This run uses the IHP SG13G2 PDK with a modified .lib file. The gates' delay, capacitance and power values were changed, so the results differ from those of the original IHP SG13G2. The other PDK files (.lef, .gds, wire RC) are unchanged.

$ cat src/rtl/gps_rmc_extract_pkg.sv
// Shared NMEA definitions for the RMC extractor: ASCII codes, field indices,
// capture position tables and parser state encodings.
package gps_rmc_extract_pkg;

  localparam int NUM_CHARS = 10;
  localparam int CAP_W     = 7;

  localparam logic [7:0] CH_DOLLAR = 8'h24;
  localparam logic [7:0] CH_COMMA  = 8'h2C;
  localparam logic [7:0] CH_STAR   = 8'h2A;
  localparam logic [7:0] CH_DOT    = 8'h2E;
  localparam logic [7:0] CH_A      = 8'h41;
  localparam logic [7:0] CH_CR     = 8'h0D;
  localparam logic [7:0] CH_LF     = 8'h0A;

  localparam logic [3:0] FLD_STATUS = 4'd2;
  localparam logic [3:0] FLD_LAT    = 4'd3;
  localparam logic [3:0] FLD_LON    = 4'd5;
  localparam logic [3:0] FLD_LAST   = 4'd6;

  localparam logic [6:0] LAT_DOT = 7'd4;
  localparam logic [6:0] LON_DOT = 7'd5;
  localparam logic [6:0] LAT_MIN = 7'd8;
  localparam logic [6:0] LON_MIN = 7'd9;

  typedef logic [NUM_CHARS-1:0][CAP_W-1:0] cap_buf_t;

  typedef enum logic [2:0] {
    ST_IDLE   = 3'd0,
    ST_HDR    = 3'd1,
    ST_FIELD  = 3'd2,
    ST_CK_HI  = 3'd3,
    ST_CK_LO  = 3'd4,
    ST_COMMIT = 3'd5
  } parse_state_t;

  // {hit, slot}: lat minutes go to slots 0..4, lon minutes to slots 5..9
  function automatic logic [4:0] cap_slot(input logic [3:0] fld, input logic [6:0] pos);
    logic [4:0] r;
    r = 5'd0;
    if (fld == FLD_LAT) begin
      case (pos)
        7'd2: r = {1'b1, 4'd0};
        7'd3: r = {1'b1, 4'd1};
        7'd5: r = {1'b1, 4'd2};
        7'd6: r = {1'b1, 4'd3};
        7'd7: r = {1'b1, 4'd4};
        default: r = 5'd0;
      endcase
    end else if (fld == FLD_LON) begin
      case (pos)
        7'd3: r = {1'b1, 4'd5};
        7'd4: r = {1'b1, 4'd6};
        7'd6: r = {1'b1, 4'd7};
        7'd7: r = {1'b1, 4'd8};
        7'd8: r = {1'b1, 4'd9};
        default: r = 5'd0;
      endcase
    end
    return r;
  endfunction

  function automatic logic is_digit(input logic [7:0] c);
    return (c >= 8'h30) && (c <= 8'h39);
  endfunction

  // Talker "GP" or "GN", sentence "RMC"
  function automatic logic hdr_ok(input logic [2:0] p, input logic [7:0] c);
    case (p)
      3'd0:    return c == 8'h47;
      3'd1:    return (c == 8'h50) || (c == 8'h4E);
      3'd2:    return c == 8'h52;
      3'd3:    return c == 8'h4D;
      3'd4:    return c == 8'h43;
      default: return 1'b0;
    endcase
  endfunction

  // {ok, nibble} for an uppercase hex digit
  function automatic logic [4:0] hex_nib(input logic [7:0] c);
    if (is_digit(c))                   return {1'b1, c[3:0]};
    else if (c >= 8'h41 && c <= 8'h46) return {1'b1, c[3:0] + 4'd9};
    else                               return 5'd0;
  endfunction

endpackage

$ cat src/rtl/gps_rmc_extract_if.sv
// Byte-stream input and digit-stream output of the RMC extractor.
interface gps_rmc_extract_if;
  logic       rx_valid;
  logic [7:0] rx_data;
  logic       jw_we;
  logic [6:0] jw_data;
  logic       busy;
  logic       frame_err;

  modport master (output rx_valid, rx_data, input jw_we, jw_data, busy, frame_err);
  modport slave  (input rx_valid, rx_data, output jw_we, jw_data, busy, frame_err);
endinterface

$ cat src/rtl/gps_rmc_extract_jw_char_emitter.sv
// Paced emitter: latches 10 captured chars and strobes them out one at a
// time with EMIT_GAP idle cycles between strobes.
module jw_char_emitter
  import gps_rmc_extract_pkg::*;
#(
  parameter int EMIT_GAP = 2
) (
  input  logic       clk,
  input  logic       rst,
  input  logic       load,
  input  cap_buf_t   data,
  output logic       jw_we,
  output logic [6:0] jw_data,
  output logic       active,
  output logic       busy
);

  localparam int GW = (EMIT_GAP < 2) ? 1 : $clog2(EMIT_GAP + 1);

  cap_buf_t        buf_q;
  logic [3:0]      idx;
  logic [GW-1:0]   gap;
  logic            last;

  assign last = (idx == 4'(NUM_CHARS - 1));
  // busy covers the load cycle itself, before active is registered
  assign busy = active | load;

  // Frame sequencer: strobe, gap count, next strobe, drop active after the last
  always_ff @(posedge clk) begin
    if (rst) begin
      buf_q   <= '0;
      idx     <= '0;
      gap     <= '0;
      active  <= 1'b0;
      jw_we   <= 1'b0;
      jw_data <= '0;
    end else begin
      jw_we   <= 1'b0;
      jw_data <= '0;
      if (load) begin
        buf_q   <= data;
        active  <= 1'b1;
        idx     <= '0;
        gap     <= '0;
        jw_we   <= 1'b1;
        jw_data <= data[0];
      end else if (active) begin
        if (jw_we) begin
          if (last) begin
            active <= 1'b0;
          end else if (EMIT_GAP == 0) begin
            idx     <= idx + 4'd1;
            jw_we   <= 1'b1;
            jw_data <= buf_q[idx + 4'd1];
          end else begin
            gap <= GW'(1);
          end
        end else if (gap >= GW'(EMIT_GAP)) begin
          idx     <= idx + 4'd1;
          jw_we   <= 1'b1;
          jw_data <= buf_q[idx + 4'd1];
        end else begin
          gap <= gap + GW'(1);
        end
      end
    end
  end

endmodule

$ cat src/rtl/gps_rmc_extract.sv
// RMC sentence parser: filters $GPRMC/$GNRMC with a valid fix, captures the
// lat/lon minute digits and hands them to the paced char emitter.
// Build option: NMEA_CKSUM_EN enables the '*hh' checksum check; without it
// the sentence commits on the comma that closes field 6.
module gps_rmc_extract
  import gps_rmc_extract_pkg::*;
#(
  parameter int EMIT_GAP = 2,
  parameter int MAX_LEN  = 82
) (
  input  logic             clk,
  input  logic             rst,
  gps_rmc_extract_if.slave bus
);

  parse_state_t state, state_n;
  logic [2:0]   hdr_pos, hdr_n;
  logic [3:0]   fld, fld_n;
  logic [6:0]   pos, pos_n;
  logic [7:0]   len, len_n;
  logic         ok, ok_n;
  cap_buf_t     cap, cap_n;
  logic [4:0]   slot;
  logic         field_byte;
  logic [7:0]   c;
  logic         rv;
`ifdef NMEA_CKSUM_EN
  logic [7:0]   cks_q, cks_n;
  logic [4:0]   nib;
`endif

  logic       load, emit_active, emit_busy, emit_we;
  logic [6:0] emit_data;

  assign c  = bus.rx_data;
  assign rv = bus.rx_valid;

  // Parser state and datapath registers
  always_ff @(posedge clk) begin
    if (rst) begin
      state   <= ST_IDLE;
      hdr_pos <= '0;
      fld     <= '0;
      pos     <= '0;
      len     <= '0;
      ok      <= 1'b0;
      cap     <= '0;
`ifdef NMEA_CKSUM_EN
      cks_q   <= '0;
`endif
    end else begin
      state   <= state_n;
      hdr_pos <= hdr_n;
      fld     <= fld_n;
      pos     <= pos_n;
      len     <= len_n;
      ok      <= ok_n;
      cap     <= cap_n;
`ifdef NMEA_CKSUM_EN
      cks_q   <= cks_n;
`endif
    end
  end

  // Next-state: header match, field walk, capture, validity and aborts
  always_comb begin
    state_n    = state;
    hdr_n      = hdr_pos;
    fld_n      = fld;
    pos_n      = pos;
    len_n      = len;
    ok_n       = ok;
    cap_n      = cap;
    field_byte = 1'b0;
    slot       = cap_slot(fld, pos);
`ifdef NMEA_CKSUM_EN
    cks_n      = cks_q;
    nib        = hex_nib(c);
`endif

    case (state)
      ST_IDLE: ;
      ST_COMMIT: state_n = ST_IDLE;
      default: begin
        if (rv && c != CH_DOLLAR) begin
          if (c[7] || c == CH_CR || c == CH_LF || len == 8'(MAX_LEN)) begin
            state_n = ST_IDLE;
          end else begin
            len_n = len + 8'd1;
            case (state)
              ST_HDR: begin
`ifdef NMEA_CKSUM_EN
                cks_n = cks_q ^ c;
`endif
                if (hdr_pos == 3'd5) begin
                  if (c == CH_COMMA) begin
                    state_n = ST_FIELD;
                    fld_n   = 4'd1;
                    pos_n   = '0;
                  end else begin
                    state_n = ST_IDLE;
                  end
                end else if (hdr_ok(hdr_pos, c)) begin
                  hdr_n = hdr_pos + 3'd1;
                end else begin
                  state_n = ST_IDLE;
                end
              end
              ST_FIELD: begin
`ifdef NMEA_CKSUM_EN
                if (c == CH_STAR) begin
                  state_n = ST_CK_HI;
                  // lat/lon fields never closed
                  if (fld <= FLD_LON) ok_n = 1'b0;
                end else begin
                  cks_n      = cks_q ^ c;
                  field_byte = 1'b1;
                end
`else
                field_byte = 1'b1;
`endif
              end
`ifdef NMEA_CKSUM_EN
              ST_CK_HI: begin
                if (!nib[4] || nib[3:0] != cks_q[7:4]) ok_n = 1'b0;
                state_n = ST_CK_LO;
              end
              ST_CK_LO: begin
                if (!nib[4] || nib[3:0] != cks_q[3:0]) ok_n = 1'b0;
                state_n = ST_COMMIT;
              end
`endif
              default: state_n = ST_IDLE;
            endcase

            if (field_byte) begin
              if (c == CH_COMMA) begin
                // pos now holds the length of the field being closed
                if (fld == FLD_STATUS && pos != 7'd1)   ok_n = 1'b0;
                if (fld == FLD_LAT    && pos < LAT_MIN) ok_n = 1'b0;
                if (fld == FLD_LON    && pos < LON_MIN) ok_n = 1'b0;
                if (fld != 4'hF) fld_n = fld + 4'd1;
                pos_n = '0;
`ifndef NMEA_CKSUM_EN
                if (fld == FLD_LAST) state_n = ST_COMMIT;
`endif
              end else begin
                if (fld == FLD_STATUS && (pos != 7'd0 || c != CH_A)) ok_n = 1'b0;
                if ((fld == FLD_LAT && pos == LAT_DOT) || (fld == FLD_LON && pos == LON_DOT))
                  if (c != CH_DOT) ok_n = 1'b0;
                if (slot[4]) begin
                  if (!is_digit(c)) ok_n = 1'b0;
                  cap_n[slot[3:0]] = c[6:0];
                end
                if (pos != 7'h7F) pos_n = pos + 7'd1;
              end
            end
          end
        end
      end
    endcase

    // '$' restarts the header from any state, including the commit cycle
    if (rv && c == CH_DOLLAR) begin
      state_n = ST_HDR;
      hdr_n   = '0;
      fld_n   = '0;
      pos_n   = '0;
      len_n   = 8'd1;
      ok_n    = 1'b1;
`ifdef NMEA_CKSUM_EN
      cks_n   = '0;
`endif
    end
  end

  // A valid commit is only accepted when the emitter is free; otherwise it is rejected
  assign load          = (state == ST_COMMIT) && ok && !emit_active;
  assign bus.frame_err = (state == ST_COMMIT) && !load;
  assign bus.jw_we     = emit_we;
  assign bus.jw_data   = emit_data;
  assign bus.busy      = emit_busy;

  jw_char_emitter #(.EMIT_GAP(EMIT_GAP)) u_emit (
    .clk     (clk),
    .rst     (rst),
    .load    (load),
    .data    (cap),
    .jw_we   (emit_we),
    .jw_data (emit_data),
    .active  (emit_active),
    .busy    (emit_busy)
  );

endmodule

$ cat src/flat_wrapper.sv
// flat-port wrapper written by rule: the top's interface ports become plain ports
module gps_rmc_extract_flat import gps_rmc_extract_pkg::*;
#(
  parameter int EMIT_GAP = 2,
  parameter int MAX_LEN  = 82
)
  (clk, rst, bus_rx_valid, bus_rx_data, bus_jw_we, bus_jw_data, bus_busy, bus_frame_err);
  gps_rmc_extract_if bus_i ();
  input  logic clk;
  input  logic rst;
  input wire logic [$bits(bus_i.rx_valid)-1:0] bus_rx_valid;
  input wire logic [$bits(bus_i.rx_data)-1:0] bus_rx_data;
  output wire logic [$bits(bus_i.jw_we)-1:0] bus_jw_we;
  output wire logic [$bits(bus_i.jw_data)-1:0] bus_jw_data;
  output wire logic [$bits(bus_i.busy)-1:0] bus_busy;
  output wire logic [$bits(bus_i.frame_err)-1:0] bus_frame_err;
  assign bus_i.rx_valid = bus_rx_valid;
  assign bus_i.rx_data = bus_rx_data;
  assign bus_jw_we = bus_i.jw_we;
  assign bus_jw_data = bus_i.jw_data;
  assign bus_busy = bus_i.busy;
  assign bus_frame_err = bus_i.frame_err;
  gps_rmc_extract #(.EMIT_GAP(EMIT_GAP), .MAX_LEN(MAX_LEN)) u_core (.clk(clk), .rst(rst), .bus(bus_i));
endmodule
$ cat config.mk
export PLATFORM = ihp-sg13g2
export DESIGN_NAME = gps_rmc_extract_flat
export DESIGN_NICKNAME = d
export VERILOG_FILES = /design/src/rtl/gps_rmc_extract_pkg.sv /design/src/rtl/gps_rmc_extract_if.sv /design/src/rtl/gps_rmc_extract_jw_char_emitter.sv /design/src/rtl/gps_rmc_extract.sv /design/src/flat_wrapper.sv
export SDC_FILE = /design/constraint.sdc
export NUM_CORES = 1
export LEC_CHECK = 0
export ABC_CLOCK_PERIOD_IN_PS = 2300
export BUFFER_PORTS_ARGS = -buffer_cell sg13g2_buf_4
export CAP_MARGIN = 0
export CORE_MARGIN = 22
export CORE_UTILIZATION = 50
export CTS_CLUSTER_DIAMETER = 40
export DETAILED_ROUTE_END_ITERATION = 10
export LIB_FILES = /design/modified/sg13g2_stdcell_typ_1p20V_25C.lib
export MAX_ROUTING_LAYER = Metal4
export PLACE_DENSITY = 0.68
export SLEW_MARGIN = 10
export SYNTH_ARGS = -nofsm -noshare
export SYNTH_HDL_FRONTEND = slang
export SYNTH_HIERARCHICAL = 1
export SYNTH_SLANG_ARGS = --single-unit
$ cat constraint.sdc
create_clock -name clk -period 2.3 [get_ports clk]
set_clock_uncertainty 0.2 [all_clocks]
set_input_delay 0.345 -clock clk [delete_from_list [all_inputs] [get_ports clk]]
set_output_delay 0.345 -clock clk [all_outputs]
set_load 0.01 [all_outputs]
$ cat ihp-sg13g2_excerpts/config.mk
# Some lines of ihp-sg13g2/config.mk
# The design's config.mk overrides what is set with ?=.
export DONT_USE_CELLS += \
sg13g2_lgcp_1 \
sg13g2_sighold \
sg13g2_slgcp_1 \
sg13g2_dfrbp_2
export MIN_ROUTING_LAYER    ?= Metal2
export MAX_ROUTING_LAYER    ?= Metal5
$ cat ihp-sg13g2_excerpts/tech.lef
# Some lines of ihp-sg13g2/lef/sg13g2_tech.lef
LAYER Metal2
  TYPE ROUTING ;
  DIRECTION VERTICAL ;
  PITCH 0.48 ;
  WIDTH 0.20 ;
END Metal2
LAYER Metal3
  TYPE ROUTING ;
  DIRECTION HORIZONTAL ;
  PITCH 0.42 ;
  WIDTH 0.20 ;
END Metal3
LAYER Metal4
  TYPE ROUTING ;
  DIRECTION VERTICAL ;
  PITCH 0.48 ;
  WIDTH 0.20 ;
END Metal4
LAYER Metal5
  TYPE ROUTING ;
  DIRECTION HORIZONTAL ;
  PITCH 0.42 ;
  WIDTH 0.20 ;
END Metal5
# Some lines of ihp-sg13g2/lef/sg13g2_stdcell.lef
SITE CoreSite
  CLASS CORE ;
  SIZE 0.48 BY 3.78 ;
END CoreSite
$ cat ihp-sg13g2_excerpts/setRC.tcl
# Some lines of ihp-sg13g2/setRC.tcl
# Resistance in kohm and capacitance in pF, per um of wire. Final timing uses extracted values instead.
set_layer_rc -layer Metal2 -resistance 2.53519E-03 -capacitance 1.69121E-04
set_layer_rc -layer Metal3 -resistance 1.54329E-03 -capacitance 1.82832E-04
set_layer_rc -layer Metal4 -resistance 6.31424E-04 -capacitance 1.66454E-04
set_layer_rc -layer Metal5 -resistance 6.84051E-04 -capacitance 8.57431E-05
set_wire_rc -signal -resistance 2.07259E-03 -capacitance 1.73072E-04
set_wire_rc -clock -resistance 2.48603E-03 -capacitance 1.44812E-04
$ cat ihp-sg13g2_excerpts/modified/cells.lib
/* modified .lib: these are not the original PDK's values */
/* Excerpt of the modified library that the flow read. Cells: for some kinds of gate, the type with
   the most instances after synthesis of run 1. Some cells of the worst setup path after layout of
   run 1 are included. Some of that path's arcs have their delay table, with only the index points
   near the path's slews and loads. Where several tables fit an arc's edges, the slowest sets its
   delay; tables that set no delay on this path are left out. Further tables are examples, with
   their first few index points only. Other cells, attributes and tables are omitted. */
/* /design/modified/sg13g2_stdcell_typ_1p20V_25C.lib (modified) */
library (sg13g2_stdcell_typ_1p20V_25C) {
  delay_model : table_lookup;
  capacitive_load_unit (1,pf);
  leakage_power_unit : "1pW";
  time_unit : "1ns";
  voltage_unit : "1V";
  nom_voltage : 1.2;
  power_lut_template (POWER_7x7ds1) {
    variable_1 : input_transition_time;
    variable_2 : total_output_net_capacitance;
  }
  lu_table_template (TIMING_DELAY_7x7ds1) {
    variable_1 : input_net_transition;
    variable_2 : total_output_net_capacitance;
  }
  power_lut_template (passive_POWER_7x1ds1) {
    variable_1 : input_transition_time;
  }
  cell (sg13g2_a21oi_1) {
    area : 9.072;
    cell_leakage_power : 113.332;
    pin (Y) {
      direction : "output";
      function : "!((A1*A2)+B1)";
      max_capacitance : 0.3;
      timing () {
        related_pin : "A1";
        timing_sense : negative_unate;
        timing_type : combinational;
        cell_rise (TIMING_DELAY_7x7ds1) {
          index_1 ("0.0186, 0.0966, 0.174");
          index_2 ("0.001, 0.0234");
          values ( \
            "0.0652052, 0.248397", \
            "0.10098, 0.293515", \
            "0.120564, 0.331448" \
          );
        }
      }
    }
    pin (A1) {
      direction : "input";
      capacitance : 0.00283308;
      rise_capacitance : 0.00280676;
      fall_capacitance : 0.0028594;
    }
    pin (A2) {
      direction : "input";
      capacitance : 0.00286652;
      rise_capacitance : 0.00291007;
      fall_capacitance : 0.00282297;
    }
    pin (B1) {
      direction : "input";
      capacitance : 0.00270559;
      rise_capacitance : 0.00277187;
      fall_capacitance : 0.00263932;
    }
  }
  cell (sg13g2_and2_1) {
    area : 9.072;
    cell_leakage_power : 174.765;
    pin (X) {
      direction : "output";
      function : "(A*B)";
      max_capacitance : 0.3;
    }
    pin (A) {
      direction : "input";
      capacitance : 0.00284767;
      rise_capacitance : 0.00284969;
      fall_capacitance : 0.00284563;
    }
    pin (B) {
      direction : "input";
      capacitance : 0.00284045;
      rise_capacitance : 0.00290024;
      fall_capacitance : 0.00278067;
    }
  }
  cell (sg13g2_and4_1) {
    area : 14.5152;
    pin (X) {
      direction : "output";
      function : "(A*B*C*D)";
      max_capacitance : 0.3;
      timing () {
        related_pin : "B";
        timing_sense : positive_unate;
        timing_type : combinational;
        cell_rise (TIMING_DELAY_7x7ds1) {
          index_1 ("0.0186, 0.0966, 0.174");
          index_2 ("0.001, 0.0234");
          values ( \
            "0.154375, 0.255064", \
            "0.190026, 0.291059", \
            "0.218478, 0.321279" \
          );
        }
      }
    }
    pin (A) {
      direction : "input";
      capacitance : 0.00265414;
      rise_capacitance : 0.00263917;
      fall_capacitance : 0.00266912;
    }
    pin (B) {
      direction : "input";
      capacitance : 0.00279528;
      rise_capacitance : 0.00283389;
      fall_capacitance : 0.00275667;
    }
    pin (C) {
      direction : "input";
      capacitance : 0.00279013;
      rise_capacitance : 0.00283917;
      fall_capacitance : 0.0027411;
    }
    pin (D) {
      direction : "input";
      capacitance : 0.00279905;
      rise_capacitance : 0.00285865;
      fall_capacitance : 0.00273943;
    }
  }
  cell (sg13g2_buf_1) {
    area : 7.2576;
    cell_leakage_power : 100.388;
    pin (X) {
      direction : "output";
      function : "A";
      max_capacitance : 0.3;
      timing () {
        related_pin : "A";
        timing_sense : positive_unate;
        timing_type : combinational;
        cell_fall (TIMING_DELAY_7x7ds1) {
          index_1 ("0.0186, 0.0966");
          index_2 ("0.039, 0.0648");
          values ( \
            "0.135635, 0.19016", \
            "0.168231, 0.222799" \
          );
        }
      }
    }
    pin (A) {
      direction : "input";
      capacitance : 0.0024671;
      rise_capacitance : 0.00249908;
      fall_capacitance : 0.00243511;
    }
  }
  cell (sg13g2_dfrbpq_1) {
    area : 48.9888;
    cell_leakage_power : 775.984;
    pin (Q) {
      direction : "output";
      function : "IQ";
      max_capacitance : 0.3;
      timing () {
        related_pin : "CLK";
        timing_sense : non_unate;
        timing_type : rising_edge;
        cell_rise (TIMING_DELAY_7x7ds1) {
          index_1 ("0.0186, 0.0966");
          index_2 ("0.001, 0.0234, 0.039");
          values ( \
            "0.207895, 0.294669, 0.35228", \
            "0.257864, 0.345404, 0.403168" \
          );
        }
      }
    }
    pin (CLK) {
      direction : "input";
      capacitance : 0.0034898;
      rise_capacitance : 0.00374138;
      fall_capacitance : 0.00319628;
      internal_power () {
        rise_power (passive_POWER_7x1ds1) {
          index_1 ("0.0186, 0.0966");
          values ( \
            "0.0143608, 0.0138587" \
          );
        }
      }
    }
    pin (D) {
      direction : "input";
      capacitance : 0.00178872;
      rise_capacitance : 0.00177601;
      fall_capacitance : 0.00180145;
    }
    pin (RESET_B) {
      direction : "input";
      capacitance : 0.00640919;
      rise_capacitance : 0.0064217;
      fall_capacitance : 0.00639876;
    }
    ff (IQ,IQN) {
      clear : "RESET_B'";
      clocked_on : "CLK";
      next_state : "D";
    }
  }
  cell (sg13g2_inv_1) {
    area : 5.4432;
    cell_leakage_power : 86.9444;
    pin (Y) {
      direction : "output";
      function : "!(A)";
      max_capacitance : 0.3;
      timing () {
        related_pin : "A";
        timing_sense : negative_unate;
        timing_type : combinational;
        cell_rise (TIMING_DELAY_7x7ds1) {
          index_1 ("0.0186, 0.0966");
          index_2 ("0.001, 0.0234, 0.039");
          values ( \
            "0.0183026, 0.0755582, 0.114042", \
            "0.0354517, 0.113367, 0.153384" \
          );
        }
      }
    }
    pin (A) {
      direction : "input";
      capacitance : 0.00346961;
      rise_capacitance : 0.00353223;
      fall_capacitance : 0.00340701;
    }
  }
  cell (sg13g2_mux2_1) {
    area : 18.144;
    cell_leakage_power : 226.632;
    pin (X) {
      direction : "output";
      function : "(!S*A0)+(S*A1)";
      max_capacitance : 0.3;
      timing () {
        related_pin : "S";
        timing_sense : negative_unate;
        timing_type : combinational;
        when : "(A0 * !A1)";
        cell_rise (TIMING_DELAY_7x7ds1) {
          index_1 ("0.0966, 0.174");
          index_2 ("0.001, 0.0234");
          values ( \
            "0.20692, 0.303311", \
            "0.235706, 0.332061" \
          );
        }
      }
      internal_power () {
        related_pin : "S";
        rise_power (POWER_7x7ds1) {
          index_1 ("0.0186, 0.0966");
          index_2 ("0.001, 0.0234");
          values ( \
            "0.0135244, 0.0140915", \
            "0.0133883, 0.0139266" \
          );
        }
      }
    }
    pin (A0) {
      direction : "input";
      capacitance : 0.00339227;
      rise_capacitance : 0.00344407;
      fall_capacitance : 0.00334046;
    }
    pin (A1) {
      direction : "input";
      capacitance : 0.00351922;
      rise_capacitance : 0.00357082;
      fall_capacitance : 0.00346763;
    }
    pin (S) {
      direction : "input";
      capacitance : 0.00616138;
      rise_capacitance : 0.00621784;
      fall_capacitance : 0.00610492;
    }
  }
  cell (sg13g2_nand2_1) {
    area : 7.2576;
    cell_leakage_power : 71.4961;
    pin (Y) {
      direction : "output";
      function : "!(A*B)";
      max_capacitance : 0.3;
      timing () {
        related_pin : "A";
        timing_sense : negative_unate;
        timing_type : combinational;
        cell_fall (TIMING_DELAY_7x7ds1) {
          index_1 ("0.0186, 0.0966, 0.174");
          index_2 ("0.001, 0.0234");
          values ( \
            "0.0404001, 0.16635", \
            "0.0709278, 0.221903", \
            "0.0881354, 0.269605" \
          );
        }
      }
      internal_power () {
        related_pin : "B";
        rise_power (POWER_7x7ds1) {
          index_1 ("0.0186, 0.0966");
          index_2 ("0.001, 0.0234");
          values ( \
            "0.00193733, 0.00208386", \
            "0.00178582, 0.00194866" \
          );
        }
      }
    }
    pin (A) {
      direction : "input";
      capacitance : 0.0031168;
      rise_capacitance : 0.00316185;
      fall_capacitance : 0.00307176;
    }
    pin (B) {
      direction : "input";
      capacitance : 0.00321637;
      rise_capacitance : 0.00334371;
      fall_capacitance : 0.00308902;
    }
  }
  cell (sg13g2_nor2b_1) {
    area : 9.072;
    cell_leakage_power : 105.509;
    pin (Y) {
      direction : "output";
      function : "!(A+!B_N)";
      max_capacitance : 0.3;
    }
    pin (A) {
      direction : "input";
      capacitance : 0.00318659;
      rise_capacitance : 0.00326714;
      fall_capacitance : 0.00310604;
    }
    pin (B_N) {
      direction : "input";
      capacitance : 0.00246986;
      rise_capacitance : 0.00250278;
      fall_capacitance : 0.00243696;
    }
  }
  cell (sg13g2_nor2b_2) {
    area : 12.7008;
    pin (Y) {
      direction : "output";
      function : "!(A+!B_N)";
      max_capacitance : 0.6;
      timing () {
        related_pin : "B_N";
        timing_sense : positive_unate;
        timing_type : combinational;
        cell_rise (TIMING_DELAY_7x7ds1) {
          index_1 ("0.0966, 0.174");
          index_2 ("0.001, 0.0468");
          values ( \
            "0.121247, 0.262212", \
            "0.147503, 0.289293" \
          );
        }
      }
    }
    pin (A) {
      direction : "input";
      capacitance : 0.0061821;
      rise_capacitance : 0.0063525;
      fall_capacitance : 0.00601171;
    }
    pin (B_N) {
      direction : "input";
      capacitance : 0.00292171;
      rise_capacitance : 0.00297027;
      fall_capacitance : 0.00287315;
    }
  }
  cell (sg13g2_o21ai_1) {
    area : 9.072;
    cell_leakage_power : 91.1808;
    pin (Y) {
      direction : "output";
      function : "!((A1+A2)*B1)";
      max_capacitance : 0.3;
      timing () {
        related_pin : "A1";
        timing_sense : negative_unate;
        timing_type : combinational;
        cell_rise (TIMING_DELAY_7x7ds1) {
          index_1 ("0.0186, 0.0966");
          index_2 ("0.001, 0.0234");
          values ( \
            "0.0521364, 0.174429", \
            "0.0743717, 0.199705" \
          );
        }
      }
    }
    pin (A1) {
      direction : "input";
      capacitance : 0.00323669;
      rise_capacitance : 0.00332561;
      fall_capacitance : 0.00314776;
    }
    pin (A2) {
      direction : "input";
      capacitance : 0.00320698;
      rise_capacitance : 0.00338644;
      fall_capacitance : 0.00302751;
    }
    pin (B1) {
      direction : "input";
      capacitance : 0.00308124;
      rise_capacitance : 0.00316764;
      fall_capacitance : 0.00299485;
    }
  }
  cell (sg13g2_or2_1) {
    area : 9.072;
    cell_leakage_power : 174.64;
    pin (X) {
      direction : "output";
      function : "(A+B)";
      max_capacitance : 0.3;
      timing () {
        related_pin : "A";
        timing_sense : positive_unate;
        timing_type : combinational;
        cell_rise (TIMING_DELAY_7x7ds1) {
          index_1 ("0.0186, 0.0966");
          index_2 ("0.001, 0.0234");
          values ( \
            "0.0496027, 0.10766", \
            "0.0823068, 0.140825" \
          );
        }
      }
    }
    pin (A) {
      direction : "input";
      capacitance : 0.00234531;
      rise_capacitance : 0.00233634;
      fall_capacitance : 0.00235428;
    }
    pin (B) {
      direction : "input";
      capacitance : 0.00218226;
      rise_capacitance : 0.00223151;
      fall_capacitance : 0.00213301;
    }
  }
  cell (sg13g2_tiehi) {
    area : 7.2576;
    cell_leakage_power : 43.5496;
    pin (L_HI) {
      direction : "output";
      function : "1";
    }
  }
  cell (sg13g2_xnor2_1) {
    area : 14.5152;
    cell_leakage_power : 185.029;
    pin (Y) {
      direction : "output";
      function : "!(A^B)";
      max_capacitance : 0.3;
      timing () {
        related_pin : "A";
        timing_sense : non_unate;
        timing_type : combinational;
        cell_rise (TIMING_DELAY_7x7ds1) {
          index_1 ("0.0186, 0.0966, 0.174");
          index_2 ("0.001, 0.0234, 0.039");
          values ( \
            "0.0641874, 0.21997, 0.326089", \
            "0.0966866, 0.257928, 0.364477", \
            "0.116876, 0.290713, 0.398183" \
          );
        }
      }
    }
    pin (A) {
      direction : "input";
      capacitance : 0.00730833;
      rise_capacitance : 0.00735147;
      fall_capacitance : 0.00726518;
    }
    pin (B) {
      direction : "input";
      capacitance : 0.0066148;
      rise_capacitance : 0.00664249;
      fall_capacitance : 0.00658711;
    }
  }
}
(results with the modified .lib)
Word level (Yosys, flattened, before mapping) --
Cells that the tools add are included.
Storage, ports and cells: flip-flop bits (word level) 181, latch bits 0, bits in writable memories 0, bits in read-only memories 0, output and inout port bits 10, word-level logic and storage cells 212, memories kept 0
Cells by class: add/subtract/negate cells 6, $mul 0, divide/modulo/power cells 0, order comparisons 8, eq/ne operators 43, shift-type cells 0, mux-type cells 75, bitwise operators 7, reduce and logical (&&, ||, !) cells 40
Operators with widths (number):
- $mux 7 | 12
- $bwmux 70 | 1
- $eq 8x7->1 const B | 7
- $pmux 5 s5 | 2
- $mux 1 | 36
- $bmux 7 s4 | 1
- $demux 7 s4 | 1
- $eq 7x3->1 const B | 4
- $mux 4 | 6
- $mux 3 | 7
- $eq 8x4->1 const B | 2
- $eq 8x6->1 const B | 2
- $ne 8x6->1 const B | 2
- $eq 7x2->1 const B | 2
- $lt 7x4->1 const B | 2
- $logic_and 1x1->1 | 13
- $pmux 3 s2 | 2
- $reduce_and 3->1 | 4
- $reduce_and 6->1 | 2
- $lt 4x5->1 const B | 2
- $mux 5 | 2
- $eq 3x2->1 const B | 3
- $eq 3x3->1 const B | 3
- $add 4x1->4 const B | 2
- other kinds (33) | 59

Depth between registers and ports, before layout --
Gate-level depths: netlist of run 1.
depth in word-level cells 18, gate-level depth with buffers 11, depth with buffers taken out 7

By module --
Netlist of run 1, hierarchy kept.
Modules (own cells, without submodules):
- gps_rmc_extract | instances 1, cells an instance 590, area each 10064.4 um2, sequential area each 4702.9 um2
- jw_char_emitter | instances 1, cells an instance 475, area each 7672.4 um2, sequential area each 4164.0 um2

Worst setup path after synthesis of run 1 --
OpenSTA, ideal clock, no wires.
path kind input-to-reg, start point input port bus_rx_data[1], end point register u_core.hdr_pos[1], setup time 0.168 ns, arrival 1.632 ns, setup slack 0.299 ns, cell stages on the path 9, path buffers 3, cells stage by stage buf_16 nand2b_2 nor4_2 a221oi_1 buf_4 and2_1 buf_4 nand3_1 mux2_1
On the way: cells in the longest elaborated chain, start to end 9
Ends and longest elaborated chain:
- start, declared | line flat_wrapper.sv:12 | input wire logic [$bits(bus_i.rx_data)-1:0] bus_rx_data;
- $eq 8x7->1 | line gps_rmc_extract_pkg.sv:71 | 3'd1: return (c == 8'h50) || (c == 8'h4E);
- $logic_or 1x1->1 | line gps_rmc_extract_pkg.sv:71
- $pmux 1 s5 | line gps_rmc_extract_pkg.sv:69 | case (p)
- $mux 1 | line gps_rmc_extract.sv:95 | if (hdr_pos == 3'd5) begin
- $mux 1 | line gps_rmc_extract.sv:90 | case (state)
- $mux 1 | line gps_rmc_extract.sv:86 | if (c[7] || c == CH_CR || c == CH_LF || len == 8'(MAX_LEN)) begin
- $mux 1 | line gps_rmc_extract.sv:85 | if (rv && c != CH_DOLLAR) begin
- $mux 1 | line gps_rmc_extract.sv:81 | case (state)
- $reduce_and 6->1 (no line)
- end signal, assigned | line gps_rmc_extract.sv:53 | hdr_pos <= hdr_n;
- end, declared | line gps_rmc_extract.sv:17 | logic [2:0] hdr_pos, hdr_n;
Several ways; a longest one is shown, not always the timed one. The select of a mux whose other input is x is not followed. A chain may end at the register's enable or synchronous reset.

Worst setup path after layout of run 1 --
start point register u_core.fld[0], end point register u_core/cap[37] (netlist bit)
On the way: cells in the longest elaborated chain, start to end 8
Ends and longest elaborated chain:
- start, declared | line gps_rmc_extract.sv:18 | logic [3:0] fld, fld_n;
- start signal, assigned | line gps_rmc_extract.sv:54 | fld <= fld_n;
- $eq 4x3->1 | line gps_rmc_extract_pkg.sv:50 | end else if (fld == FLD_LON) begin
- $mux 5 | line gps_rmc_extract_pkg.sv:50
- $mux 5 (*) | line gps_rmc_extract_pkg.sv:41 | if (fld == FLD_LAT) begin
- $lt 4x5->1 (not written as such) or $ge 4x1->1 (tied branches) | line gps_rmc_extract.sv:153 | cap_n[slot[3:0]] = c[6:0];
- $logic_and 1x1->1 (not written as such) | line gps_rmc_extract.sv:153
- $mux 7 (not written as such) | line gps_rmc_extract.sv:153
- $demux 7 s4 | line gps_rmc_extract.sv:153
- $bwmux 70 | line gps_rmc_extract.sv:153
- end signal, assigned | line gps_rmc_extract.sv:58 | cap <= cap_n;
- end, declared | line gps_rmc_extract.sv:22 | cap_buf_t cap, cap_n;
Mark *: on every way between the ends. The rest lies on a longest branch, timed or not.

The excerpt's cells in the synthesized netlist of run 1 --
Cells by type:
- dfrbpq_1 | number 181, total area 8867.0 um2
- nand2_1 | number 180, total area 1306.4 um2
- a21oi_1 | number 113, total area 1025.1 um2
- nor2b_1 | number 95, total area 861.8 um2
- mux2_1 | number 80, total area 1451.5 um2
- buf_1 | number 48, total area 348.4 um2
- o21ai_1 | number 41, total area 372.0 um2
- inv_1 | number 28, total area 152.4 um2
- and2_1 | number 20, total area 181.4 um2
- xnor2_1 | number 10, total area 145.2 um2
- and4_1 | number 5, total area 72.6 um2
- or2_1 | number 5, total area 45.4 um2
- tiehi | number 2, total area 14.5 um2
- nor2b_2 | number 1, total area 12.7 um2
- types not in the excerpt (22) | number 256, total area 2880.4 um2
- all cells | number 1065, total area 17736.7 um2

Worst setup path after layout of run 1, arc by arc --
With extracted wires. A load is pins plus wire; the timer also models wire resistance, so a delay can differ from the table's value at that load.
Start of the path: path kind reg-to-reg, clock arrival at the launching flip-flop 0.3651 ns
Arcs:
- dfrbpq_1 | timing arc CLK -> Q, transitions rise -> rise, wire delay to the input 0.0000 ns, input slew 0.0307 ns, fanout 5, load 0.0216 pF, arc delay 0.2953 ns, output arrival 0.6604 ns
- nor2b_2 | timing arc B_N -> Y, transitions rise -> rise, wire delay to the input 0.0001 ns, input slew 0.1258 ns, fanout 6, load 0.0345 pF, arc delay 0.2338 ns, output arrival 0.8944 ns
- buf_1 | timing arc A -> X, transitions rise -> rise, wire delay to the input 0.0010 ns, input slew 0.1648 ns, fanout 8, load 0.0349 pF, arc delay 0.1901 ns, output arrival 1.0854 ns
- nand4_1 | timing arc B -> Y, transitions rise -> fall, wire delay to the input 0.0003 ns, input slew 0.1406 ns, fanout 1, load 0.0052 pF, arc delay 0.1923 ns, output arrival 1.2780 ns
- nand3_1 | timing arc B -> Y, transitions fall -> rise, wire delay to the input 0.0001 ns, input slew 0.1396 ns, fanout 1, load 0.0050 pF, arc delay 0.1096 ns, output arrival 1.3876 ns
- and4_1 | timing arc B -> X, transitions rise -> rise, wire delay to the input 0.0001 ns, input slew 0.0835 ns, fanout 3, load 0.0132 pF, arc delay 0.2390 ns, output arrival 1.6266 ns
- nand2_1 | timing arc A -> Y, transitions rise -> fall, wire delay to the input 0.0001 ns, input slew 0.0931 ns, fanout 1, load 0.0036 pF, arc delay 0.0871 ns, output arrival 1.7139 ns
- buf_1 | timing arc A -> X, transitions fall -> fall, wire delay to the input 0.0000 ns, input slew 0.0612 ns, fanout 7, load 0.0518 pF, arc delay 0.1797 ns, output arrival 1.8936 ns
- mux2_1 | timing arc S -> X, transitions fall -> rise, wire delay to the input 0.0008 ns, input slew 0.1562 ns, fanout 1, load 0.0047 pF, arc delay 0.2451 ns, output arrival 2.1395 ns
End of the path: arrival 2.1396 ns, data required time 2.2982 ns, setup slack 0.1586 ns

(results with the modified .lib)
==> results of run 1 <==
==> final cells by class <==
type / count / share of cell area
repair buffers: 144 / 0.0584
flip-flops and latches: 181 / 0.428
inverters: 28 / 0.00736
tie cells: 181 / 0.0634
clock buffers: 49 / 0.0726
multi-input cells: 757 / 0.367
clock inverters: 11 / 0.00289
==> cell usage in the layout (no fill, tap or decap), types with 39 or more instances in the layout <==
| master | synthesis | routed |
|---|---|---|
| nor2b_1 | 95 | 95 |
| nand2_1 | 180 | 180 |
| tiehi | 2 | 181 |
| dfrbpq_1 | 181 | 181 |
| mux2_1 | 80 | 80 |
| buf_1 | 48 | 114 |
| nor2_1 | 46 | 46 |
| o21ai_1 | 41 | 41 |
| inv_1 | 28 | 39 |
| a21oi_1 | 113 | 113 |
==> layer usage <==
layer | global-route usage | up-vias | wire [microns]
Metal1 | - | 4138 | -
Metal2 | 0.201 | 3501 | 16700
Metal3 | 0.128 | 167 | 14400
Metal4 | 0.000405 | 0 | 968
Metal5 | - | - | 0
==> cells by family after synthesis <==
group | Yosys count
compound gates | 194
buf+inv | 125
other cells | 2
xor+xnor | 16
mux | 80
simple gates | 467
flops | 181
==> worst max-delay path, stage by stage, from the launching register on <==
cell      delay, ns
dfrbpq_1       0.30
nor2b_2        0.23
buf_1          0.19
nand4_1        0.19
nand3_1        0.11
and4_1         0.24
nand2_1        0.09
buf_1          0.18
mux2_1         0.25
==> through the flow <==
stage | power, mW | hold slack [ns] | utilization | std cells
6_report | 8.88 | 0.0513 | 0.594 | 1351
5_1_grt | 9.07 | 0.0376 | 0.594 | 1351
4_1_cts | 8.91 | 0.0239 | 0.594 | 1351
3_5_place_dp | 5.74 | 0.201 | 0.549 | 1291
3_3_place_gp | 5.74 | 0.190 | 0.549 | 1291
2_1_floorplan | 5.70 | 0.168 | - | 1244
==> worst paths after layout <==
path	cells after the start	startpoint	slack (ns)	endpoint
setup / recovery	8	u_core/fld[0]	0.16	u_core/cap[37]
hold / removal	3	bus_rx_valid	0.05	u_core/len[0]
setup reg to reg	8	u_core/fld[0]	0.16	u_core/cap[37]
hold reg to reg	2	u_core/cap[48]	0.21	u_core/u_emit/buf_q[48]
==> power by group through the flow <==
| stage | clock, mW | combinational (mW) | sequential, mW |
|---|---|---|---|
| 3_5_place_dp | 0 | 0.149 | 5.59 |
| 4_1_cts | 3.22 | 0.149 | 5.54 |
| 3_3_place_gp | 0 | 0.148 | 5.59 |
| 6_report | 3.18 | 0.154 | 5.54 |
| 2_1_floorplan | 0 | 0.111 | 5.59 |
| 5_1_grt | 3.36 | 0.174 | 5.54 |
==> sequential cells by signal (all words and copies together), names as in the netlist <==
| name | flops |
|---|---|
| u_core/state | 3 |
| u_core/u_emit/active | 1 |
| u_core/u_emit/buf_q | 70 |
| u_core/pos | 7 |
| u_core/u_emit/jw_we | 1 |
| u_core/len | 8 |
| u_core/u_emit/gap | 2 |
| u_core/u_emit/idx | 4 |
| u_core/ok | 1 |
| u_core/fld | 4 |
| u_core/u_emit/jw_data | 7 |
| u_core/hdr_pos | 3 |
| u_core/cap | 70 |
==> cells in the mapped netlist, types with 2 or more instances <==
| cell type | count | area [sq um] |
|---|---|---|
| o21ai_1 | 41 | 372 |
| a21oi_1 | 113 | 1030 |
| nor4_1 | 14 | 152 |
| buf_8 | 5 | 118 |
| xnor2_1 | 10 | 145 |
| nand3_1 | 24 | 218 |
| nand2_1 | 180 | 1310 |
| a22oi_1 | 22 | 239 |
| dfrbpq_1 | 181 | 8870 |
| and3_1 | 8 | 102 |
| tiehi | 2 | 14.5 |
| nand4_1 | 19 | 207 |
| a221oi_1 | 13 | 189 |
| and2_1 | 20 | 181 |
| xor2_1 | 6 | 87.1 |
| nor2b_1 | 95 | 862 |
| nor2_1 | 46 | 334 |
| buf_16 | 3 | 136 |
| buf_2 | 17 | 154 |
| nand2b_1 | 18 | 163 |
| or2_1 | 5 | 45.4 |
| or4_1 | 2 | 29.0 |
| mux2_1 | 80 | 1450 |
| nand2b_2 | 2 | 29.0 |
| nor3_1 | 18 | 163 |
| buf_1 | 48 | 348 |
| buf_4 | 24 | 348 |
| inv_1 | 28 | 152 |
| and4_1 | 5 | 72.6 |
| a21o_1 | 4 | 50.8 |
| nor3_2 | 3 | 49.0 |
| nand3b_1 | 5 | 63.5 |
==> flow_metrics.env, run 1 <==
export IMPL_run_status="complete, but fails checks"
export IMPL_violations="fanout limit"
export IMPL_synth_mux_area_frac=0.0818
export IMPL_p_leak_nw=825
export IMPL_gp_congestion=0.595
export IMPL_drtIter0Drc=449
export IMPL_dp_hpwl_microns=24700
export IMPL_insertion_delay_ns=0.37
export IMPL_finalCritPeriodShare=0.931
export IMPL_postCtsSetupRepairBufs=0
export IMPL_timing_final_hold_violations=0
export IMPL_antenna_cells=0
export IMPL_swShare=0.142
export IMPL_rsz0062_at_grt="no"
export IMPL_final_setup_tns_ns=0
export IMPL_powerDensity_nw_per_um2=429
export IMPL_grt_usage=0.111
export IMPL_fmax_mhz=467
export IMPL_area_sequential_sq_um=8870
export IMPL_end_kind="flop"
export IMPL_p_seq_frac=0.624
export IMPL_critical_path_arrival_ns=2.14
export IMPL_synth_comb_area_leader="simple AND/OR/NAND/NOR gates"
export IMPL_drive_gt1_frac=0.0644
export IMPL_maxSlewHeadroom=0.854
export IMPL_antenna_left=0
export IMPL_cp_required_ns=2.30
export IMPL_hp_class="input port to flop"
export IMPL_die_h_microns=232
export IMPL_comb_power_share=0.017
export IMPL_ys_seq_area_frac=0.500
export IMPL_cts_tree="built"
export IMPL_cts_clk_slew_worst_paths_ns=0.03
export IMPL_cts_buffers=49
export IMPL_wl_per_cell_microns=23.7
export IMPL_synth_simple_area_share=0.227
export IMPL_clk_path_buf_depth=3
export IMPL_dr_pass1_iters=4
export IMPL_ctsResizeCount=0
export IMPL_ios=21
export IMPL_cts_root_buf="buf_8"
export IMPL_ys_types=36
export IMPL_synth_ff_type="dfrbpq_1"
export IMPL_portBuffers=20
export IMPL_htreeDepth=5
export IMPL_grt_max_degree=17
export IMPL_multi_input_area_sq_um=7600
export IMPL_initial_utilization=0.509
export IMPL_antenna_found_initial=0
export IMPL_syn_area_sq_um=17700
export IMPL_grt_pass1_wl_microns=51400
export IMPL_via_per_inst=5.78
export IMPL_totalWireLength_microns=32000
export IMPL_drc=0
export IMPL_drv_fanout=1
export IMPL_syn_area_per_cell_sq_um=16.7
export IMPL_dieArea_sq_um=54000
export IMPL_row_count=49
export IMPL_setup_viol=0
export IMPL_power_switching_mw=1.26
export IMPL_fill_cells=1863
export IMPL_crit_type="flop to flop"
export IMPL_pwr_share_clk=0.359
export IMPL_fin_nets=1353
export IMPL_intPower_mw=7.62
export IMPL_final_area_sq_um=20700
export IMPL_yosysWarnings=5
export IMPL_synth_seq_cells=181
export IMPL_grt_overflow_total=0
export IMPL_post_place_ws_ns=0.151
export IMPL_maxSlewViolCount=0
export IMPL_synth_compound_area_frac=0.107
export IMPL_worstMarginPinSlew_ns=0.367
export IMPL_synthCells=1065
export IMPL_syn_to_final_growth_pct=16.7
export IMPL_finalCriticalPeriod_ns=2.14
export IMPL_peakVddDrop_mv=9.95
export IMPL_cts_hold_repair_buffers=0
export IMPL_placed_area_sq_um=19100
export IMPL_grt_pass1_vias=8032
export IMPL_clock_sinks=181
export IMPL_synth_xor_area_frac=0.0131
export IMPL_critPathMaxFanout=8
export IMPL_num_vias=7806
export IMPL_coreArea_sq_um=34900
export IMPL_layout_setup_ws_ns=0.159
export IMPL_startpoint_type="flop"
export IMPL_cap_violations=0
export IMPL_tapCellCount=0
export IMPL_die_w_microns=232
Note: power is estimated with default switching activity, not from simulation.
==> inputs of run 2 (changes only) <==
--- a/config.mk
+++ b/config.mk
@@ -5,6 +5,7 @@
 export SDC_FILE = /design/constraint.sdc
 export NUM_CORES = 1
 export LEC_CHECK = 0
+export ABC_AREA = 1
 export ABC_CLOCK_PERIOD_IN_PS = 2300
 export BUFFER_PORTS_ARGS = -buffer_cell sg13g2_buf_4
 export CAP_MARGIN = 0
(results with the modified .lib)
==> flow_metrics.env, run 2 <==
export IMPL_run_status="complete, but fails checks"
export IMPL_violations="fanout limit"
export IMPL_p_leak_nw=766
export IMPL_regToRegSetupSlack_ns=0.14
export IMPL_initial_utilization=0.507
export IMPL_yosysWarnings=5
export IMPL_drtIter0Drc=437
export IMPL_rsz0062_at_grt="no"
export IMPL_grt_overflow_total=0
export IMPL_startpoint="u_core/fld[3]"
export IMPL_dieArea_sq_um=52000
export IMPL_maxSlewViolCount=0
export IMPL_dr_pass1_iters=5
export IMPL_crit_family="simple AND/OR/NAND/NOR gates"
export IMPL_timing_final_hold_violations=0
export IMPL_cts_buffers=49
export IMPL_rr_startpoint="u_core/fld[3]"
export IMPL_worst_path_most_repeated_cell="nor2_1"
export IMPL_critPathMaxFanout=8
export IMPL_setup_viol=0
export IMPL_ys_seq_area_frac=0.524
export IMPL_fill_cells=1800
export IMPL_drc=0
export IMPL_placed_area_sq_um=18700
export IMPL_synthMostInstantiatedCell="o21ai_1"
export IMPL_ys_types=32
export IMPL_syn_area_sq_um=16900
export IMPL_final_cell_mix="o21ai_1, inv_1, nor2_1"
export IMPL_maxSlewHeadroom=0.818
export IMPL_final_area_sq_um=20400
export IMPL_grt_busiest_layer="Metal2"
export IMPL_insertion_delay_ns=0.36
export IMPL_cts_clk_slew_worst_paths_ns=0.03
export IMPL_num_vias=7974
export IMPL_powerDensity_nw_per_um2=436
export IMPL_hold_depth=3
export IMPL_finalCritPeriodShare=0.940
export IMPL_drv_fanout=1
export IMPL_grt_pass1_wl_microns=49700
export IMPL_antenna_left=0
export IMPL_die_h_microns=228
export IMPL_yosys_area_top_type="dfrbpq_1"
export IMPL_coreArea_sq_um=33400
export IMPL_grt_pass1_vias=7926
export IMPL_synth_commonest_cells="o21ai_1, inv_1, nor2_1"
export IMPL_hp_class="input port to flop"
export IMPL_fin_util=0.611
export IMPL_row_count=48
export IMPL_path_cells="nor2_1 -> nand2_2 -> buf_4 -> nor2_1 -> nand2_1 -> nor2b_2 -> nand3_1 -> nor3_2 -> buf_2 -> inv_4 -> nor2_2 -> nor2_1"
export IMPL_reg_top3="u_core/cap: 70 flops, u_core/u_emit/buf_q: 70 flops, u_core/len: 8 flops"
export IMPL_drive_gt1_frac=0.114
export IMPL_cp_required_ns=2.31
export IMPL_crit_type="flop to flop"
export IMPL_dp_hpwl_microns=24200
export IMPL_end_kind="flop"
export IMPL_via_per_inst=5.40
export IMPL_netlist_area_leader_share=0.524
export IMPL_antenna_found_initial=0
export IMPL_fin_nets=1479
export IMPL_clk_path_buf_depth=3
export IMPL_startpoint_type="flop"
export IMPL_clock_sinks=181
export IMPL_hold_end="u_core/cap[22]"
export IMPL_ios=21
export IMPL_portBuffers=20
export IMPL_reg2regPathDepth=12
export IMPL_die_w_microns=228
export IMPL_synth_seq_cells=181
export IMPL_holdWs_ns=0.0300
export IMPL_tapCellCount=0
export IMPL_cap_violations=0
export IMPL_rr_endpoint="u_core/cap[17]"
export IMPL_gp_congestion=0.599
export IMPL_mostFrequentLayoutCell="o21ai_1"
export IMPL_finalPower_mw=8.89
export IMPL_use_metal2=0.203
export IMPL_use_metal4=0
export IMPL_antenna_cells=0
export IMPL_finalCriticalPeriod_ns=2.16
export IMPL_totalWireLength_microns=31500
export IMPL_peakVddDrop_mv=13.8
export IMPL_synthCells=1174
export IMPL_cts_tree="built"
export IMPL_wl_per_cell_microns=21.3
export IMPL_critPathMaxStageDelay_ns=0.37
export IMPL_grt_max_degree=17
export IMPL_grt_usage=0.114
export IMPL_yosys_top_cells_area="dfrbpq_1, o21ai_1, nor2_1"
export IMPL_htreeDepth=5
export IMPL_hold_start="bus_rx_data[1]"
export IMPL_crit_buf_inv=3
export IMPL_final_setup_tns_ns=0
export IMPL_cts_root_buf="buf_8"
export IMPL_fmax_mhz=463
export IMPL_worstMarginPinSlew_ns=0.457
export IMPL_syn_area_per_cell_sq_um=14.4
export IMPL_critical_path_arrival_ns=2.17
export IMPL_synth_ff_type="dfrbpq_1"
export IMPL_cpMaxStageDelayCell="nand3_1"
export IMPL_gr_usage_metal3=0.133
export IMPL_syn_to_final_growth_pct=20.5
run 2: cell types whose count changed in the layout (fill, tap and decap cells not counted), sizes merged, moves of 15 or more:
cell,change
o21ai,+206
inv,+175
and2,-20
mux2,-80
nor2,+190
nor3,+24
nor2b,-88
nand4,-17
nand3,-15
nand2,-39
buf,-40
a21oi,-91
nand2b,-17
run 2: metal layers:
metal	vias to the layer above	routed length, microns
Metal5	-	0
Metal4	0	1210
Metal3	190	14200
Metal2	3512	16100
Metal1	4272	-
run 2: worst max-delay path by stage:
stage,end,slack [ns],depth (start not counted)
CTS,u_core/cap[50],0.05,15
detailed placement,u_core/cap[43],0.03,14
finish,u_core/cap[17],0.14,12
floorplan,u_core/cap[0],0.29,14
global placement,u_core/cap[46],0.03,11
global route,u_core/pos[1],0.006,13
run 2: logic make-up after synthesis:
kind of cell              count (synthesis)  synth area share
buffers and inverters                   247            0.0934
xor gates and xnor gates                  6           0.00515
AOI/OAI and AO/OA                       280             0.151
other                                     2          0.000858
DFF                                     181             0.524
and+or+nand+nor                         458             0.225
run 2: through the flow:
| step | cells | setup slack (ns) |
|---|---|---|
| 5_1_grt | 1477 | 0.00568 |
| 3_3_place_gp | 1407 | 0.0283 |
| 2_1_floorplan | 1353 | 0.293 |
| 6_report | 1477 | 0.138 |
| 3_5_place_dp | 1407 | 0.0288 |
| 4_1_cts | 1472 | 0.0451 |
run 2: layout make-up:
class | instances | area, sq um | area share
Clock buffer | 49 | 1500 | 0.0738
Clock inverter | 11 | 59.9 | 0.00294
Inverter | 203 | 1160 | 0.0570
Multi-Input combinational cell | 744 | 6460 | 0.317
Sequential cell | 181 | 8870 | 0.435
Tie cell | 181 | 1310 | 0.0644
Timing Repair Buffer | 108 | 1020 | 0.0498
run 2: tightest hold or removal path, stage by stage:
cell and delay (ns):
buf_4 0.10, nor2_2 0.07, nor2_1 0.04
run 2: power by group:
part | total [mW] | internal (mW) | switching [mW]
clock network | 3.17 | 2.04 | 1.12
registers | 5.55 | 5.55 | 0.00443
logic | 0.174 | 0.0414 | 0.133
total | 8.89 | 7.63 | 1.26
run 2: repair_timing:
| item | 4_1_cts | 5_1_grt |
|---|---|---|
| setup buffers | 2 | 4 |
| hold buffers | 3 | 1 |
| pin swaps | 0 | 0 |
| gates resized for setup | 1 | 5 |
| gates cloned | 0 | 0 |
| endpoints found under the setup margin | 1 | 64 |
| endpoints found under the hold margin | 4 | 1 |
==> inputs of run 3 (changes only) <==
--- a/config.mk
+++ b/config.mk
@@ -16,6 +16,7 @@
 export LIB_FILES = /design/modified/sg13g2_stdcell_typ_1p20V_25C.lib
 export MAX_ROUTING_LAYER = Metal4
 export PLACE_DENSITY = 0.68
+export SETUP_SLACK_MARGIN = 0.4
 export SLEW_MARGIN = 10
 export SYNTH_ARGS = -nofsm -noshare
 export SYNTH_HDL_FRONTEND = slang
(results with the modified .lib)
==> flow_metrics.env, run 3 (same netlist as run 2, synthesis figures left out) <==
export IMPL_die_w_microns=228
export IMPL_comb_power_share=0.021
export IMPL_crit_family="simple AND/OR/NAND/NOR gates"
export IMPL_p_seq_frac=0.621
export IMPL_end_kind="flop"
export IMPL_ios=21
export IMPL_crit_buf_inv=6
export IMPL_drive_gt1_frac=0.172
export IMPL_critPathMaxStageDelay_ns=0.25
export IMPL_mostFrequentLayoutCell="o21ai_1"
export IMPL_dr_pass1_iters=4
export IMPL_final_cell_mix="o21ai_1, inv_1, tiehi"
export IMPL_antenna_left=0
export IMPL_clock_sinks=181
export IMPL_critical_path_arrival_ns=1.98
export IMPL_antenna_found_initial=0
export IMPL_dieArea_sq_um=52000
export IMPL_grt_usage=0.119
export IMPL_wl_per_cell_microns=21.8
export IMPL_dp_hpwl_microns=24600
export IMPL_portBuffers=20
export IMPL_peakVddDrop_mv=12.1
export IMPL_pwr_share_clk=0.358
export IMPL_finalCritPeriodShare=0.857
export IMPL_critPathMaxFanout=8
export IMPL_p_leak_nw=739
export IMPL_coreArea_sq_um=33400
export IMPL_cts_tree="built"
export IMPL_worstMarginPinSlew_ns=0.474
export IMPL_via_per_inst=5.42
export IMPL_path_cells="nor3_2 -> buf_1 -> nand2_2 -> buf_8 -> nor4_2 -> nor2_2 -> nand2_2 -> o21ai_1 -> buf_4 -> buf_4 -> nor3_2 -> buf_8 -> inv_8 -> nor2_1 -> nor2_1"
export IMPL_powerDensity_nw_per_um2=420
export IMPL_antenna_cells=0
export IMPL_syn_to_final_growth_pct=25.9
export IMPL_holdWs_ns=0.0145
export IMPL_num_vias=8281
export IMPL_fmax_mhz=508
export IMPL_rsz0062_at_grt="yes"
export IMPL_hp_class="input port to flop"
export IMPL_tapCellCount=0
export IMPL_reg_top3="u_core/cap: 70 flops, u_core/u_emit/buf_q: 70 flops, u_core/len: 8 flops"
export IMPL_cts_clk_slew_worst_paths_ns=0.03
export IMPL_grt_pass1_vias=8270
export IMPL_setup_viol=0
export IMPL_row_count=48
export IMPL_grt_overflow_total=0
export IMPL_drv_fanout=1
export IMPL_initial_utilization=0.507
export IMPL_power_switching_mw=1.30
export IMPL_final_setup_tns_ns=0
export IMPL_run_status="complete, but fails checks"
export IMPL_violations="fanout limit"
export IMPL_maxSlewHeadroom=0.811
export IMPL_maxSlewViolCount=0
export IMPL_cpMaxStageDelayCell="dfrbpq_2"
export IMPL_grt_max_degree=17
export IMPL_finalCriticalPeriod_ns=1.97
export IMPL_clk_path_buf_depth=3
export IMPL_totalWireLength_microns=33400
export IMPL_htreeDepth=5
export IMPL_swShare=0.145
export IMPL_cts_buffers=49
export IMPL_insertion_delay_ns=0.37
export IMPL_fin_nets=1531
export IMPL_crit_type="flop to flop"
export IMPL_drtIter0Drc=418
export IMPL_intPower_mw=7.64
export IMPL_die_h_microns=228
export IMPL_timing_final_hold_violations=0
export IMPL_gp_congestion=0.598
export IMPL_startpoint_type="flop"
export IMPL_cp_required_ns=2.31
export IMPL_grt_pass1_wl_microns=51900
export IMPL_cts_root_buf="buf_8"
export IMPL_drc=0
export IMPL_cap_violations=0
-- run 3: changes by cell type in the layout (fill, tap and decap cells not counted), sizes merged --
cell | before | now
buf | 153 | 205
-- run 3: final timing paths --
path	from	to	slack [ns]	depth (start not counted)
setup / recovery	u_core/pos[6]	u_core/cap[51]	0.33	15
hold / removal	bus_rx_data[4]	u_core/cap[60]	0.01	3
setup reg to reg	u_core/pos[6]	u_core/cap[51]	0.33	15
hold reg to reg	u_core/cap[65]	u_core/u_emit/buf_q[65]	0.15	2
-- run 3: area by class of cell --
type | instances | area [sq um]
clock inverters | 11 | 59.9
tie cells | 181 | 1310
fillers | 1744 | 12100
clock buffers | 49 | 1500
repair buffers | 160 | 1580
multi-input cells | 744 | 6710
inverters | 203 | 1240
flip-flops and latches | 181 | 8890
-- run 3: power by group through the flow --
stage	clock, mW	combinational [mW]	sequential [mW]
4_1_cts	3.23	0.170	5.55
3_3_place_gp	0	0.166	5.60
5_1_grt	3.38	0.207	5.55
2_1_floorplan	0	0.117	5.60
6_report	3.20	0.187	5.55
3_5_place_dp	0	0.165	5.60
-- run 3: per-layer routing --
metal	up-vias	track usage	wire length, microns
Metal1	4386	-	-
Metal2	3691	0.218	17500
Metal3	204	0.135	14500
Metal4	0	0.000427	1350
Metal5	-	-	0
-- run 3: tightest hold or removal path, delay by kind of cell --
| kind | cells | cell delay [ns] |
|---|---|---|
| buffers and inverters | 1 | 0.09 |
| AND/OR/NAND/NOR | 2 | 0.09 |
-- run 3: what timing repair did --
| item | in CTS | in global routing |
|---|---|---|
| endpoints found under the setup margin | 125 | 131 |
| pin swaps | 26 | 50 |
| gates resized for setup | 58 | 65 |
| endpoints found under the hold margin | 3 | 1 |
| setup buffers | 27 | 27 |
| hold buffers | 3 | 1 |
-- run 3: stage by stage --
stage	std cells	util	setup WS, ns	cell area (sq um)	total power, mW
6_report	1529	0.638	0.330	21300	8.94
5_1_grt	1529	0.638	0.193	21300	9.14
4_1_cts	1501	0.625	0.361	20800	8.95
3_5_place_dp	1411	0.561	0.0302	18700	5.77
3_3_place_gp	1411	0.561	0.0547	18700	5.77
2_1_floorplan	1353	-	0.293	18200	5.72
